[config.mk]
export PLATFORM = ihp-sg13g2
export DESIGN_NAME = fetch_pc_sequencer
export DESIGN_NICKNAME = d
export VERILOG_FILES = /design/src/rtl/fetch_pc_sequencer.sv
export SDC_FILE = /design/constraint.sdc
export NUM_CORES = 1
export LEC_CHECK = 0
export BUFFER_PORTS_ARGS = -buffer_cell sg13g2_buf_2
export CORE_ASPECT_RATIO = 1.4
export CORE_MARGIN = 20
export CORE_UTILIZATION = 50
export DETAILED_ROUTE_END_ITERATION = 8
export HOLD_SLACK_MARGIN = 0.02
export MAX_ROUTING_LAYER = Metal4
export PLACE_DENSITY = 0.78
export REMOVE_ABC_BUFFERS = 1
export SKIP_CTS_REPAIR_TIMING = 1
export SYNTH_ARGS = -nofsm -noshare
export SYNTH_HDL_FRONTEND = slang
export SYNTH_SLANG_ARGS = --single-unit
[constraint.sdc]
create_clock -name clk_i -period 1.9 [get_ports clk_i]
set_input_delay 0.19 -clock clk_i [delete_from_list [all_inputs] [get_ports clk_i]]
set_output_delay 0.19 -clock clk_i [all_outputs]
set_load 0.01 [all_outputs]
[src/rtl/fetch_pc_sequencer.sv]
`default_nettype none
// ============================================================================
// Module      : fetch_pc_sequencer
// Description : Owns the fetch PC, issues one block-aligned I-cache request at a
//               time, hands each group to the fetch queue and picks the next PC.
// Revision    : 1.0 - initial release
// ============================================================================
module fetch_pc_sequencer #(
    parameter int unsigned NR_INSTR  = 4,
    parameter logic [63:0] BOOT_ADDR = 64'h0000_0000_8000_0000
) (
    input  logic                        clk_i,
    input  logic                        rst_i,
    input  logic                        flush_i,
    input  logic [63:0]                 flush_addr_i,
    output logic                        req_valid_o,
    output logic [63:0]                 req_addr_o,
    input  logic                        req_ready_i,
    input  logic                        rsp_valid_i,
    input  logic                        rsp_taken_i,
    input  logic [63:0]                 rsp_target_i,
    output logic                        out_valid_o,
    output logic [63:0]                 out_pc_o,
    output logic [$clog2(NR_INSTR)-1:0] out_offset_o,
    input  logic                        out_ready_i
);

    localparam int unsigned c_blk_bytes = NR_INSTR * 4;
    localparam int unsigned c_blk_w     = $clog2(c_blk_bytes);
    localparam int unsigned c_off_w     = $clog2(NR_INSTR);
    localparam logic [63:0] c_blk       = 64'(c_blk_bytes);
    localparam logic [63:0] c_align     = ~(c_blk - 64'd1);

    typedef enum logic [2:0] {
        ST_BOOT  = 3'd0,
        ST_REQ   = 3'd1,
        ST_WAIT  = 3'd2,
        ST_HOLD  = 3'd3,
        ST_DRAIN = 3'd4
    } state_t;

    state_t               state_q, state_d;
    logic [63:0]          pc_q, pc_d;
    logic [63:0]          out_pc_q, out_pc_d;
    logic [c_off_w-1:0]   out_off_q, out_off_d;
    logic                 req_valid_q;
    logic                 out_valid_q;

    logic [63:0]          w_pc_aligned;
    logic [63:0]          w_pc_seq;
    logic                 w_in_flight;

    assign w_pc_aligned = pc_q & c_align;
    assign w_pc_seq     = w_pc_aligned + c_blk;

    // A request stays owed a response until the I-cache answers it, even if a
    // flush has already made that response worthless.
    assign w_in_flight = ((state_q == ST_WAIT)  && !rsp_valid_i) ||
                         ((state_q == ST_REQ)   &&  req_ready_i) ||
                         ((state_q == ST_DRAIN) && !rsp_valid_i);

    always_comb begin
        state_d   = state_q;
        pc_d      = pc_q;
        out_pc_d  = out_pc_q;
        out_off_d = out_off_q;
        if (flush_i) begin
            pc_d    = flush_addr_i;
            state_d = w_in_flight ? ST_DRAIN : ST_REQ;
        end else begin
            case (state_q)
                ST_BOOT: state_d = ST_REQ;
                ST_REQ: begin
                    if (req_ready_i) state_d = ST_WAIT;
                end
                ST_WAIT: begin
                    if (rsp_valid_i) begin
                        out_pc_d  = pc_q;
                        out_off_d = pc_q[c_blk_w-1:2];
                        pc_d      = rsp_taken_i ? rsp_target_i : w_pc_seq;
                        state_d   = ST_HOLD;
                    end
                end
                ST_HOLD: begin
                    if (out_ready_i) state_d = ST_REQ;
                end
                ST_DRAIN: begin
                    if (rsp_valid_i) state_d = ST_REQ;
                end
                default: state_d = ST_BOOT;
            endcase
        end
    end

    always_ff @(posedge clk_i) begin
        if (rst_i) begin
            state_q     <= ST_BOOT;
            pc_q        <= BOOT_ADDR;
            out_pc_q    <= '0;
            out_off_q   <= '0;
            req_valid_q <= 1'b0;
            out_valid_q <= 1'b0;
        end else begin
            state_q     <= state_d;
            pc_q        <= pc_d;
            out_pc_q    <= out_pc_d;
            out_off_q   <= out_off_d;
            req_valid_q <= (state_d == ST_REQ);
            out_valid_q <= (state_d == ST_HOLD);
        end
    end

    assign req_valid_o  = req_valid_q;
    assign req_addr_o   = w_pc_aligned;
    assign out_valid_o  = out_valid_q;
    assign out_pc_o     = out_pc_q;
    assign out_offset_o = out_off_q;

endmodule
`default_nettype wire
[Word-level counts from Yosys, hierarchy flattened]
Cells that the tools add are included.
Cells by class
  bitwise operators: 1
  reduce and logical (&&, ||, !) cells: 11
  mux-type cells: 11
  equal/unequal tests: 6
  add/sub/neg operators: 1
Operators with widths (count)
  64-bit 2-to-1 mux: 4
  64-bit by 5-bit adder with 64-bit output, second input constant: 1
  3-bit 2-to-1 mux: 6
  3-bit one-hot mux with 5 select lines: 1
  3-bit by 2-bit == test with 1-bit output, second input constant: 3
  3-bit by 1-bit == test with 1-bit output, second input constant: 2
  2-bit nonzero test: 2
  3-bit == test, second input constant: 1
  1-bit logical AND: 3
  3-bit zero test: 1
  3-bit AND reduction: 1
  1-bit logical OR: 2
  2-bit AND reduction: 1
  1-bit zero test: 1
  1-bit NOT: 1
Storage, ports and cells
  input port bits: 135
  logic and storage cells: 36
  output and inout port bits: 132
  flip-flop bits (word level): 135

[Longest topological paths before layout]
Gate-level depths: netlist of run 1.
  depth after elaboration: 7
  mapped depth: 10
  mapped depth without buffers: 6

[Worst setup path after synthesis of run 1]
No wires, ideal clock.
  path type: register -> register
  start: register pc_q[8]
  end: register pc_q[54]
  data required time: 1776 ps
  library setup time: 124 ps
  data arrival time: 1361 ps
  path slack: 415 ps
  path buffers: 4
  clock period less this slack: 1485 ps
  cell stages (with the launch flop): 11
  cells stage by stage: dfrbpq_1 -> buf_8 -> and4_1 -> buf_2 -> nand4_1 -> buf_4 -> buf_8 -> nor4_2 -> mux2_1 -> a221oi_1 -> nor2_1
Between the ends
  longest elaborated chain between the ends: 5
RTL lines
  from (decl): line 43  | logic [63:0] pc_q, pc_d;
  from (signal assigned): line 105  | pc_q <= pc_d;
  64-bit by 5-bit adder with 64-bit output: line 54  | assign w_pc_seq = w_pc_aligned + c_blk;
  64-bit 2-to-1 mux: line 80  | pc_d = rsp_taken_i ? rsp_target_i : w_pc_seq;
  64-bit 2-to-1 mux: line 77  | if (rsp_valid_i) begin
  64-bit 2-to-1 mux: line 71  | case (state_q)
  64-bit 2-to-1 mux: line 67  | if (flush_i) begin
Every way passes these cells. The select of a mux whose other input is x is not followed.
A chain may end at the register's enable or synchronous reset.

[Final worst setup path of run 1]
  start: register pc_q[24]
  end: register pc_q[39]
Same word-level chain as after synthesis.

==> flow_summary_export.csv, run 1 <==
group,metric,value,unit
worst_setup_path,setup.worst_path.start_class,"register",
logic_synthesis,synth_area_leaders,"dfrbpq_1, a21oi_1, nand2_1",
clock_network,numCtsBuffers,49,
global_route,groute.layer.metal4.usage,0.00202,
run,maxCapViolations,0,
worst_setup_path,rr_startpoint,"pc_q[24]$_SDFFE_PP0P_",
sta,report.final.hold_viol_count,0,
sta,report.final.slew_viol_count,0,
worst_setup_path,crit_end,"pc_q[39]$_SDFFE_PP0P_",
die,num_rows,54,
clock_network,cts_root_buffer,"buf_8",
die,die-height,247,um
global_route,groute.layer.metal2.usage,0.329,
power_and_ir_drop,switching_share,0.184,
worst_setup_path,reg2reg_setup_slack,0.12,ns
final_layout,instances_no_fill,1541,
route,num_vias,9226,
logic_synthesis,post_synth_inst_count,1125,
worst_hold_path,holdCritPathClass,"primary input to register",
power_and_ir_drop,internal_power,6.66,mW
sta,rsz0062_at_grt,"no",
logic_synthesis,syn_area_per_cell,13.7,um^2
worst_hold_path,min_from,"flush_addr_i[54]",
logic_synthesis,synth.cells.most_frequent,"nand2_1, a21oi_1, buf_1",
worst_setup_path,timing.critical_path.depth,6,
sta,final_period_minus_worst_setup_slack,1.78,ns
die,die_width,188,um
clock_network,clock_tree.buffer_depth,3,
sta,worst_setup_skew_after_layout,0.0134,ns
placement,portBuffers,262,
clock_network,htreeDepth,5,
sta,timing.fmax,563,MHz
worst_setup_path,critical-path-max-stage-delay,0.38,ns
global_route,via_count_of_the_first_global_routing_pass,8949,
power_and_ir_drop,clockPowerShare,0.436,
route,number_of_nets_with_antenna_violations_after_detailed_routing,0,
power_and_ir_drop,pwr-share-seq,0.489,
worst_setup_path,worstReg2RegEnd,"pc_q[39]$_SDFFE_PP0P_",
worst_setup_path,worst_ep_required_time,2.15,ns
worst_setup_path,critPathKind,"register to register",
power_and_ir_drop,max-vdd-ir-drop,0.0117,V
global_route,pin_count_of_the_biggest_net_entering_global_routing,17,
logic_synthesis,synth.top_cell.area_share,0.424,
global_route,first_pass_grt_wire_length,64500,um
global_route,gr-usage-all-layers,0.171,
outcome,status,"finished with violations",
route,first_iter_violations,634,
logic_synthesis,yosysTopAreaCell,"dfrbpq_1",
sta,layout_worst_path_cycle_share,0.935,
clock_network,number_of_clock_sinks_seen_by_cts,133,
route,wl_per_cell,28.3,um
route,vias_per_cell,5.99,
die,well_tap_count,0,
worst_setup_path,cp_capture_type,"register",
global_route,overflow,0,
global_route,grt.busiest_layer,"Metal2",
worst_setup_path,arrival,2.03,ns
logic_synthesis,synthesis.yosys.warnings,1,
power_and_ir_drop,power.combinational.fraction,0.076,
sta,worst_slew_pin_slew,0.436,ns
worst_setup_path,crit_path_top_delay_cell,"or4_1",
power_and_ir_drop,total_switching_power,1.50,mW
logic_synthesis,yosysMostFrequentCell,"nand2_1",
worst_setup_path,worstPathBufferInverterCount,0,
power_and_ir_drop,power_leakage,748,nW
sta,max_fanout_violation_count,1,
worst_setup_path,cp_cell_sequence,"nand4_1 -> or4_1 -> nor4_1 -> mux2_1 -> a221oi_1 -> nor2_1",
sta,relSlewSlack,0.826,
power_and_ir_drop,power-per-cell-area,409,mW/mm^2
outcome,violations,"max-fanout violations",
clock_network,clk_pin_slew_worst_paths,0.03,ns
final_layout,antennaDiodeCount,0,
logic_synthesis,synth-seq-area-share,0.424,
route,routed_wirelength,43700,um
worst_setup_path,timing.critical_path.max_delay_family,"simple AND/OR/NAND/NOR gates",
die,initial_core_util,0.509,
placement,place.gp.congestion,0.727,
die,design.portCount,267,
worst_setup_path,worstRegToRegCells,6,
sta,final-setup-viol-count,0,
final_layout,post_route_cells_drive_above_1_share,0.212,
logic_synthesis,dominantRegCellSynth,"dfrbpq_1",
clock_network,clkLatencyLatePin,0.38,ns
final_layout,postLayoutCoreUtil,0.662,
logic_synthesis,synth.distinct_cells,32,
logic_synthesis,flop_and_latch_count_out_of_synthesis,133,
final_layout,num-nets-final,1673,
placement,dp_cells,1477,
logic_synthesis,synthesis.area,0.0154,mm^2
route,drcViolationCount,0,
global_route,globalRoutemetal3Util,0.180,
die,core-area,0.0302,mm^2
global_route,grt_antenna_before_repair,0,
route,detailedRoute.firstPassIterationCount,5,
final_layout,synthToLayoutAreaGrowth,30.0,%
die,die_area,0.0465,mm^2
placement,dp_hpwl,35200,um
worst_setup_path,first_element_of_the_critical_path,"pc_q[24]$_SDFFE_PP0P_",
worst_setup_path,worst-path-max-fanout,8,
clock_network,cts_tree,"done",
[layer usage]
metal / share of wire / routed length, um / vias to the layer above
Metal3: 0.42 / 18200 / 381
Metal5: 0 / 0 / -
Metal1: - / - / 4598
Metal4: 0.057 / 2480 / 0
Metal2: 0.53 / 23000 / 4247
[cell usage in the layout, fill, tap and decap left out, types with 15 or more instances in the layout]
cell        n
a21o_1     24
a21oi_1   156
a221oi_1   22
a22oi_1    25
and2_1     21
buf_1     130
buf_16     16
buf_2     273
buf_8      34
dfrbpq_1  133
inv_1      45
nand2_1   191
nand3_1    46
nand4_1    23
nor2_1     56
nor3_1     19
nor4_1     15
o21ai_1    86
tiehi     133
[registers in the layout (all words and copies together) (netlist names)]
name         flops
pc_q            64
out_valid_o      1
state_q          3
out_pc_o        64
req_valid_o      1
[cell type report]
cell class                      instances  area [um^2]
Tie cell                              137          994
Timing Repair Buffer                  414         3610
Multi-Input combinational cell        763         7110
Clock buffer                           49         1500
Inverter                               40          218
Sequential cell                       133         6520
Clock inverter                          5         27.2
Fill cell                            1603        10200
[how the worst min path moves through the flow]
stage                                to  depth (start not counted)
2_1_floorplan  out_pc_o[0]$_SDFFE_PP0P_                          1
3_3_place_gp   out_pc_o[1]$_SDFFE_PP0P_                          2
3_5_place_dp   out_pc_o[1]$_SDFFE_PP0P_                          2
4_1_cts            pc_q[2]$_SDFFE_PP0P_                          3
5_1_grt           pc_q[54]$_SDFFE_PP0P_                          3
6_report          pc_q[54]$_SDFFE_PP0P_                          3
[per-stage QoR]
| step | power, mW | cell area (um^2) | hold slack [ns] | setup slack, ns | TNS [ns] |
|---|---|---|---|---|---|
| final | 8.17 | 20000 | 0.0434 | 0.123 | 0 |
| after global routing | 8.41 | 20000 | 0.0257 | 0.00649 | 0 |
| after CTS | 8.17 | 19800 | -0.0164 | 0.131 | 0 |
| after detailed placement | 4.61 | 18300 | 0.281 | 0.159 | 0 |
| after global placement | 4.59 | 18300 | 0.278 | 0.225 | 0 |
| after floorplan | 4.25 | 14800 | 0.243 | -0.305 | -14.66 |
[kinds of logic (layout without fill, tap and decap cells)]
group           after synthesis  count (layout)  synth area share
simple gates                435             435             0.244
compound gates              313             313             0.201
flops                       133             133             0.424
xor+xnor                      2               2           0.00189
other cells                   2             137          0.000945
mux                          13              13            0.0154
buf+inv                     227             508             0.112
[power groups by stage]
stage / Sequential, mW / Clock, mW / Combinational, mW
CTS: 3.99 / 3.58 / 0.595
finish: 3.99 / 3.56 / 0.618
detailed placement: 4.02 / 0 / 0.592
floorplan: 4.02 / 0 / 0.230
global route: 4.00 / 3.73 / 0.680
global placement: 4.01 / 0 / 0.581
[worst reg2reg max path, stage delays in order (launching register included)]
cell	delay (ns)
dfrbpq_1	0.26
nand4_1	0.24
or4_1	0.38
nor4_1	0.33
mux2_1	0.24
a221oi_1	0.15
nor2_1	0.06
Power figures use the tool's default switching activity.
==> run 2, diff against run 1 <==
--- a/config.mk
+++ b/config.mk
@@ -5,6 +5,7 @@
 export SDC_FILE = /design/constraint.sdc
 export NUM_CORES = 1
 export LEC_CHECK = 0
+export ABC_AREA = 1
 export BUFFER_PORTS_ARGS = -buffer_cell sg13g2_buf_2
 export CORE_ASPECT_RATIO = 1.4
 export CORE_MARGIN = 20
@@ -12,7 +13,7 @@
 export DETAILED_ROUTE_END_ITERATION = 8
 export HOLD_SLACK_MARGIN = 0.02
 export MAX_ROUTING_LAYER = Metal4
-export PLACE_DENSITY = 0.78
+export PLACE_DENSITY = 0.8
 export REMOVE_ABC_BUFFERS = 1
 export SKIP_CTS_REPAIR_TIMING = 1
 export SYNTH_ARGS = -nofsm -noshare
==> run 2 against run 1 <==
Effect of this change: synthesized cell count decreased by 13%; synthesized area decreased by 9.9%; first-iteration DRC count decreased by 19%; die area decreased by 8.1%; via count decreased by 12%; count of clock-buffer cells in the layout unchanged; the run ends with max-fanout violations, negative setup slack unresolved.
==> flow_summary_export.csv, run 2 <==
group,metric,value,unit
final_layout,fill_cells,1343,
logic_synthesis,synth.top_cell.area_share,0.471,
logic_synthesis,syn_area_per_cell,14.2,um^2
placement,place.gp.congestion,0.730,
worst_setup_path,cp_cell_sequence,"nand2_2 -> nor3_2 -> nand4_1 -> nor3_2 -> nand4_1 -> nor3_2 -> nand4_1 -> buf_4 -> nor3_2 -> nand4_1 -> nor3_2 -> buf_1 -> buf_2 -> inv_2 -> o21ai_1 -> nand3_1 -> a21oi_1",
sta,rsz0062_at_grt,"yes",
clock_network,htreeDepth,5,
worst_setup_path,worst_ep_required_time,2.14,ns
worst_setup_path,setup.worst_path.start_class,"register",
clock_network,clock_tree.buffer_depth,3,
sta,final_period_minus_worst_setup_slack,2.20,ns
route,drcViolationCount,0,
clock_network,cts_root_buffer,"buf_8",
worst_setup_path,arrival,2.44,ns
route,vias_per_cell,5.64,
logic_synthesis,post_synth_inst_count,975,
final_layout,antennaDiodeCount,0,
route,detailedRoute.firstPassIterationCount,4,
die,initial_core_util,0.512,
placement,portBuffers,262,
final_layout,num-nets-final,1575,
route,wl_per_cell,25.9,um
clock_network,cts_tree,"done",
sta,report.final.slew_viol_count,0,
final_layout,post_route_cells_drive_above_1_share,0.256,
route,routed_wirelength,37400,um
worst_setup_path,timing.critical_path.max_delay_family,"simple AND/OR/NAND/NOR gates",
global_route,gr-usage-all-layers,0.161,
sta,layout_setup_ws,-0.305,ns
run,maxCapViolations,0,
sta,layout_worst_path_cycle_share,1.16,
global_route,grt_antenna_before_repair,0,
logic_synthesis,dominantRegCellSynth,"dfrbpq_1",
final_layout,postLayoutCoreUtil,0.707,
clock_network,clk_pin_slew_worst_paths,0.03,ns
power_and_ir_drop,fin_total_pwr,8.21,mW
sta,report.final.hold_viol_count,0,
die,well_tap_count,0,
die,die_area,0.0428,mm^2
die,die_width,181,um
die,num_rows,51,
route,num_vias,8144,
placement,dp_hpwl,29800,um
route,first_iter_violations,513,
sta,final-setup-viol-count,24,
logic_synthesis,synth.cells.most_frequent,"inv_1, dfrbpq_1, buf_1",
power_and_ir_drop,power-per-cell-area,430,mW/mm^2
final_layout,synthToLayoutAreaGrowth,38.0,%
logic_synthesis,synth_area_leaders,"dfrbpq_1, a221oi_1, o21ai_1",
clock_network,numCtsBuffers,49,
global_route,first_pass_grt_wire_length,56200,um
logic_synthesis,yosysTopAreaCell,"dfrbpq_1",
route,number_of_nets_with_antenna_violations_after_detailed_routing,0,
global_route,pin_count_of_the_biggest_net_entering_global_routing,17,
die,design.portCount,267,
placement,post_dp_cell_area,0.0173,mm^2
sta,relSlewSlack,0.885,
outcome,status,"finished with violations",
sta,worst_slew_pin_slew,0.288,ns
worst_setup_path,critical-path-max-stage-delay,0.19,ns
logic_synthesis,synthesis.area,0.0138,mm^2
power_and_ir_drop,max-vdd-ir-drop,0.00787,V
die,core-area,0.0270,mm^2
sta,max_fanout_violation_count,1,
final_layout,layout.cells.most_common_list,"buf_2, inv_1, tiehi",
logic_synthesis,synth.distinct_cells,29,
final_layout,stdcell_area,0.0191,mm^2
logic_synthesis,yosysMostFrequentCell,"inv_1",
global_route,via_count_of_the_first_global_routing_pass,7948,
worst_setup_path,worst-path-max-fanout,3,
power_and_ir_drop,power_leakage,616,nW
sta,worst_setup_skew_after_layout,0.00940,ns
global_route,overflow,0,
worst_hold_path,holdCritPathClass,"primary input to register",
logic_synthesis,synth-seq-area-share,0.471,
worst_setup_path,critPathKind,"register to register",
worst_setup_path,worstPathBufferInverterCount,4,
worst_setup_path,crit_path_top_delay_cell,"nand4_1",
logic_synthesis,synthesis.yosys.warnings,1,
die,die-height,237,um
worst_setup_path,cp_capture_type,"register",
logic_synthesis,flop_and_latch_count_out_of_synthesis,133,
final_layout,most_common_cell_after_layout_fill_and_taps_aside,"buf_2",
placement,pre_cts_slack,-0.258,ns
worst_setup_path,timing.critical_path.mode_cell,"nor3_2",
sta,timing.fmax,454,MHz
clock_network,number_of_clock_sinks_seen_by_cts,133,
clock_network,clkLatencyLatePin,0.37,ns
outcome,violations,"max-fanout violations, negative setup slack",
## run 2: cell count changes in the layout (fill, tap and decap cells not counted), moves of 20 or more
cell and change:
nor2_1 -32, and2_1 -20, inv_1 +109, a221oi_1 +58
a21oi_1 -50, nand2_1 -111, o21ai_1 +33
## run 2: through the flow
| step | instances | TNS (ns) | hold slack [ns] |
|---|---|---|---|
| 4_1_cts | 1428 | -4.53 | -0.0113 |
| 5_1_grt | 1443 | -9.45 | 0.0347 |
| 2_1_floorplan | 978 | -135.00 | 0.243 |
| 3_5_place_dp | 1374 | -3.60 | 0.278 |
| 6_report | 1443 | -3.94 | 0.0568 |
| 3_3_place_gp | 1374 | -1.61 | 0.273 |
## run 2: cell families (layout without fill, tap and decap cells)
kind of cell,count (synthesis),after routing,synth area share
buffers and inverters,286,619,0.132
flip-flops,133,133,0.471
other,2,137,0.00105
AND/OR/NAND/NOR,212,212,0.132
AO/OA/AOI/OAI,328,328,0.250
XOR/XNOR,14,14,0.0147
## run 2: final cells by class
| type | instances | area [um^2] | area share |
|---|---|---|---|
| multi-input combinational | 554 | 5580 | 0.292 |
| clock buffer | 49 | 1500 | 0.0788 |
| inverter | 154 | 847 | 0.0444 |
| clock inverter | 5 | 27.2 | 0.00143 |
| tie | 137 | 994 | 0.0521 |
| timing repair buffer | 411 | 3620 | 0.190 |
| sequential | 133 | 6520 | 0.341 |
## run 2: final timing paths
path / startpoint / to / slack, ns / cells past startpoint
max: pc_q[5]$_SDFFE_PP0P_ / pc_q[55]$_SDFFE_PP0P_ / -0.30 / 17
min: rsp_target_i[26] / pc_q[26]$_SDFFE_PP0P_ / 0.06 / 3
max reg2reg: pc_q[5]$_SDFFE_PP0P_ / pc_q[55]$_SDFFE_PP0P_ / -0.30 / 17
min reg2reg: out_pc_o[48]$_SDFFE_PP0P_ / out_pc_o[48]$_SDFFE_PP0P_ / 0.28 / 2
## run 2: report_power, final
part	switching [mW]	internal [mW]	total (mW)
Combinational	0.381	0.265	0.646
Sequential	0.0859	3.94	4.02
Clock	1.04	2.50	3.54
Total	1.51	6.70	8.21
## run 2: worst register-to-register path, stage delays in order (launching register included)
cell and delay, ns:
dfrbpq_2 0.18, nand2_2 0.06, nor3_2 0.09, nand4_1 0.16
nor3_2 0.12, nand4_1 0.15, nor3_2 0.12, nand4_1 0.14
buf_4 0.12, nor3_2 0.08, nand4_1 0.19, nor3_2 0.17
buf_1 0.11, buf_2 0.08, inv_2 0.03, o21ai_1 0.09
nand3_1 0.08, a21oi_1 0.08
## run 2: layer usage
layer / global-route usage / up-vias / wire length [um]
Metal1: - / 4199 / -
Metal5: - / - / 0
Metal2: 0.316 / 3665 / 20400
Metal4: 0.00365 / 0 / 1930
Metal3: 0.162 / 280 / 15100
==> run 3, diff against run 2 <==
--- a/config.mk
+++ b/config.mk
@@ -11,10 +11,10 @@
 export CORE_MARGIN = 20
 export CORE_UTILIZATION = 50
 export DETAILED_ROUTE_END_ITERATION = 8
+export GPL_ROUTABILITY_DRIVEN = 0
 export HOLD_SLACK_MARGIN = 0.02
 export MAX_ROUTING_LAYER = Metal4
 export PLACE_DENSITY = 0.8
-export REMOVE_ABC_BUFFERS = 1
 export SKIP_CTS_REPAIR_TIMING = 1
 export SYNTH_ARGS = -nofsm -noshare
 export SYNTH_HDL_FRONTEND = slang
==> run 3 against run 2 <==
Effect of this change: the flow still finishes with violations (max-fanout violations, negative setup slack); worst setup slack better by 0.048 ns; total power up 0.33%; utilization up 0.13 points; critical endpoint is now pc_q[56]$_SDFFE_PP0P_; highest routed layer unchanged.
==> flow_summary_export.csv, run 3 (same netlist as run 2, synthesis figures left out) <==
group,metric,value,unit
outcome,status,"finished with violations",
outcome,violations,"max-fanout violations, negative setup slack",
route,drcViolationCount,0,
clock_network,clock_tree.buffer_depth,3,
worst_setup_path,first_element_of_the_critical_path,"pc_q[5]$_SDFFE_PP0P_",
power_and_ir_drop,max-vdd-ir-drop,0.00671,V
worst_setup_path,rr_startpoint,"pc_q[5]$_SDFFE_PP0P_",
clock_network,number_of_clock_sinks_seen_by_cts,133,
worst_setup_path,setup.worst_path.start_class,"register",
sta,hold_ws,0.0621,ns
route,num_vias,8258,
final_layout,stdcell_area,0.0191,mm^2
sta,relSlewSlack,0.872,
global_route,grt_antenna_before_repair,0,
worst_setup_path,cp_capture_type,"register",
final_layout,fill_cells,1334,
worst_hold_path,holdCritPathClass,"primary input to register",
worst_setup_path,timing.critical_path.max_delay_family,"simple AND/OR/NAND/NOR gates",
clock_network,cts_tree,"done",
sta,final_period_minus_worst_setup_slack,2.16,ns
worst_setup_path,critical-path-max-stage-delay,0.20,ns
worst_setup_path,crit_path_top_delay_cell,"nand4_1",
final_layout,layout.cells.most_common_list,"buf_2, inv_1, tiehi",
final_layout,synthToLayoutAreaGrowth,38.2,%
die,die_width,181,um
sta,timing.fmax,464,MHz
worst_setup_path,arrival,2.38,ns
worst_setup_path,worst-path-max-fanout,3,
placement,pre_cts_slack,-0.230,ns
clock_network,htreeDepth,5,
worst_setup_path,reg2reg_setup_slack,-0.26,ns
clock_network,cts_root_buffer,"buf_8",
route,vias_per_cell,5.69,
route,first_iter_violations,531,
worst_setup_path,worstPathBufferInverterCount,4,
sta,worst_slew_pin_slew,0.322,ns
global_route,pin_count_of_the_biggest_net_entering_global_routing,17,
run,maxCapViolations,0,
die,die_area,0.0428,mm^2
final_layout,post_route_cells_drive_above_1_share,0.260,
clock_network,numCtsBuffers,49,
sta,report.final.slew_viol_count,0,
global_route,first_pass_grt_wire_length,56200,um
sta,max_fanout_violation_count,1,
sta,layout_setup_ws,-0.256,ns
final_layout,antennaDiodeCount,0,
route,detailedRoute.firstPassIterationCount,4,
placement,portBuffers,262,
placement,dp_hpwl,30000,um
route,number_of_nets_with_antenna_violations_after_detailed_routing,0,
worst_setup_path,worst_ep_required_time,2.12,ns
worst_setup_path,cp_cell_sequence,"nand2_2 -> nor3_2 -> nand4_1 -> nor3_2 -> buf_1 -> buf_2 -> nand2_2 -> inv_2 -> nand3_1 -> nor3_2 -> nand2_2 -> nor4_2 -> buf_2 -> and3_1 -> nand2_1 -> xnor2_1 -> nand2_1 -> a221oi_1",
clock_network,clkLatencyLatePin,0.37,ns
sta,final-setup-viol-count,27,
sta,final.setup.tns,-4.03,ns
die,design.portCount,267,
sta,rsz0062_at_grt,"yes",
sta,layout_worst_path_cycle_share,1.13,
global_route,via_count_of_the_first_global_routing_pass,7939,
worst_setup_path,critPathKind,"register to register",
sta,worst_setup_skew_after_layout,0.00779,ns
sta,report.final.hold_viol_count,0,
final_layout,multi_input_comb_area,0.00558,mm^2
clock_network,clk_pin_slew_worst_paths,0.03,ns
route,routed_wirelength,37500,um
die,die-height,237,um
power_and_ir_drop,power_leakage,612,nW
route,wl_per_cell,25.8,um
die,core-area,0.0270,mm^2
global_route,overflow,0,
power_and_ir_drop,power-per-cell-area,430,mW/mm^2
die,initial_core_util,0.512,
final_layout,final-seq-area,0.00652,mm^2
die,well_tap_count,0,
final_layout,num-nets-final,1583,
die,num_rows,51,
global_route,gr-usage-all-layers,0.161,
worst_hold_path,min_from,"rsp_target_i[13]",
final_layout,most_common_cell_after_layout_fill_and_taps_aside,"buf_2",
placement,post_dp_cell_area,0.0174,mm^2
[run 3: report_power, final]
| group | switching [mW] | internal (mW) |
|---|---|---|
| sequential | 0.0855 | 3.94 |
| combinational | 0.387 | 0.264 |
| clock | 1.06 | 2.50 |
[run 3: layout make-up]
class                      instances  area share
clock inverter                     5     0.00142
clock buffer                      49      0.0786
sequential                       133       0.341
inverter                         154      0.0444
timing repair buffer             419       0.191
tie                              137      0.0520
multi-input combinational        554       0.292
[run 3: through the flow]
step	utilization	cells	power, mW
finish	0.708	1451	8.24
global route	0.708	1451	8.48
CTS	0.700	1441	8.25
detailed placement	0.644	1387	4.68
global placement	0.644	1387	4.66
floorplan	-	1110	4.38
[run 3: path summary, 6_finish.rpt]
kind,end,cells past startpoint
worst max-delay path,pc_q[56]$_SDFFE_PP0P_,18
worst min-delay path,pc_q[13]$_SDFFE_PP0P_,3
worst max register to register,pc_q[56]$_SDFFE_PP0P_,18
worst min register to register,out_pc_o[34]$_SDFFE_PP0P_,2
[run 3: worst reg2reg max path: stages (launching register included)]
cell,delay (ns)
dfrbpq_2,0.19
nand2_2,0.06
nor3_2,0.09
nand4_1,0.21
nor3_2,0.13
buf_1,0.10
buf_2,0.08
nand2_2,0.05
inv_2,0.04
nand3_1,0.09
nor3_2,0.14
nand2_2,0.08
nor4_2,0.15
buf_2,0.12
and3_1,0.14
nand2_1,0.07
xnor2_1,0.08
nand2_1,0.06
a221oi_1,0.14
[run 3: layer usage]
metal	routed length, um	track usage
Metal4	1390	0.000966
Metal3	15700	0.171
Metal2	20400	0.310
Metal5	0	-
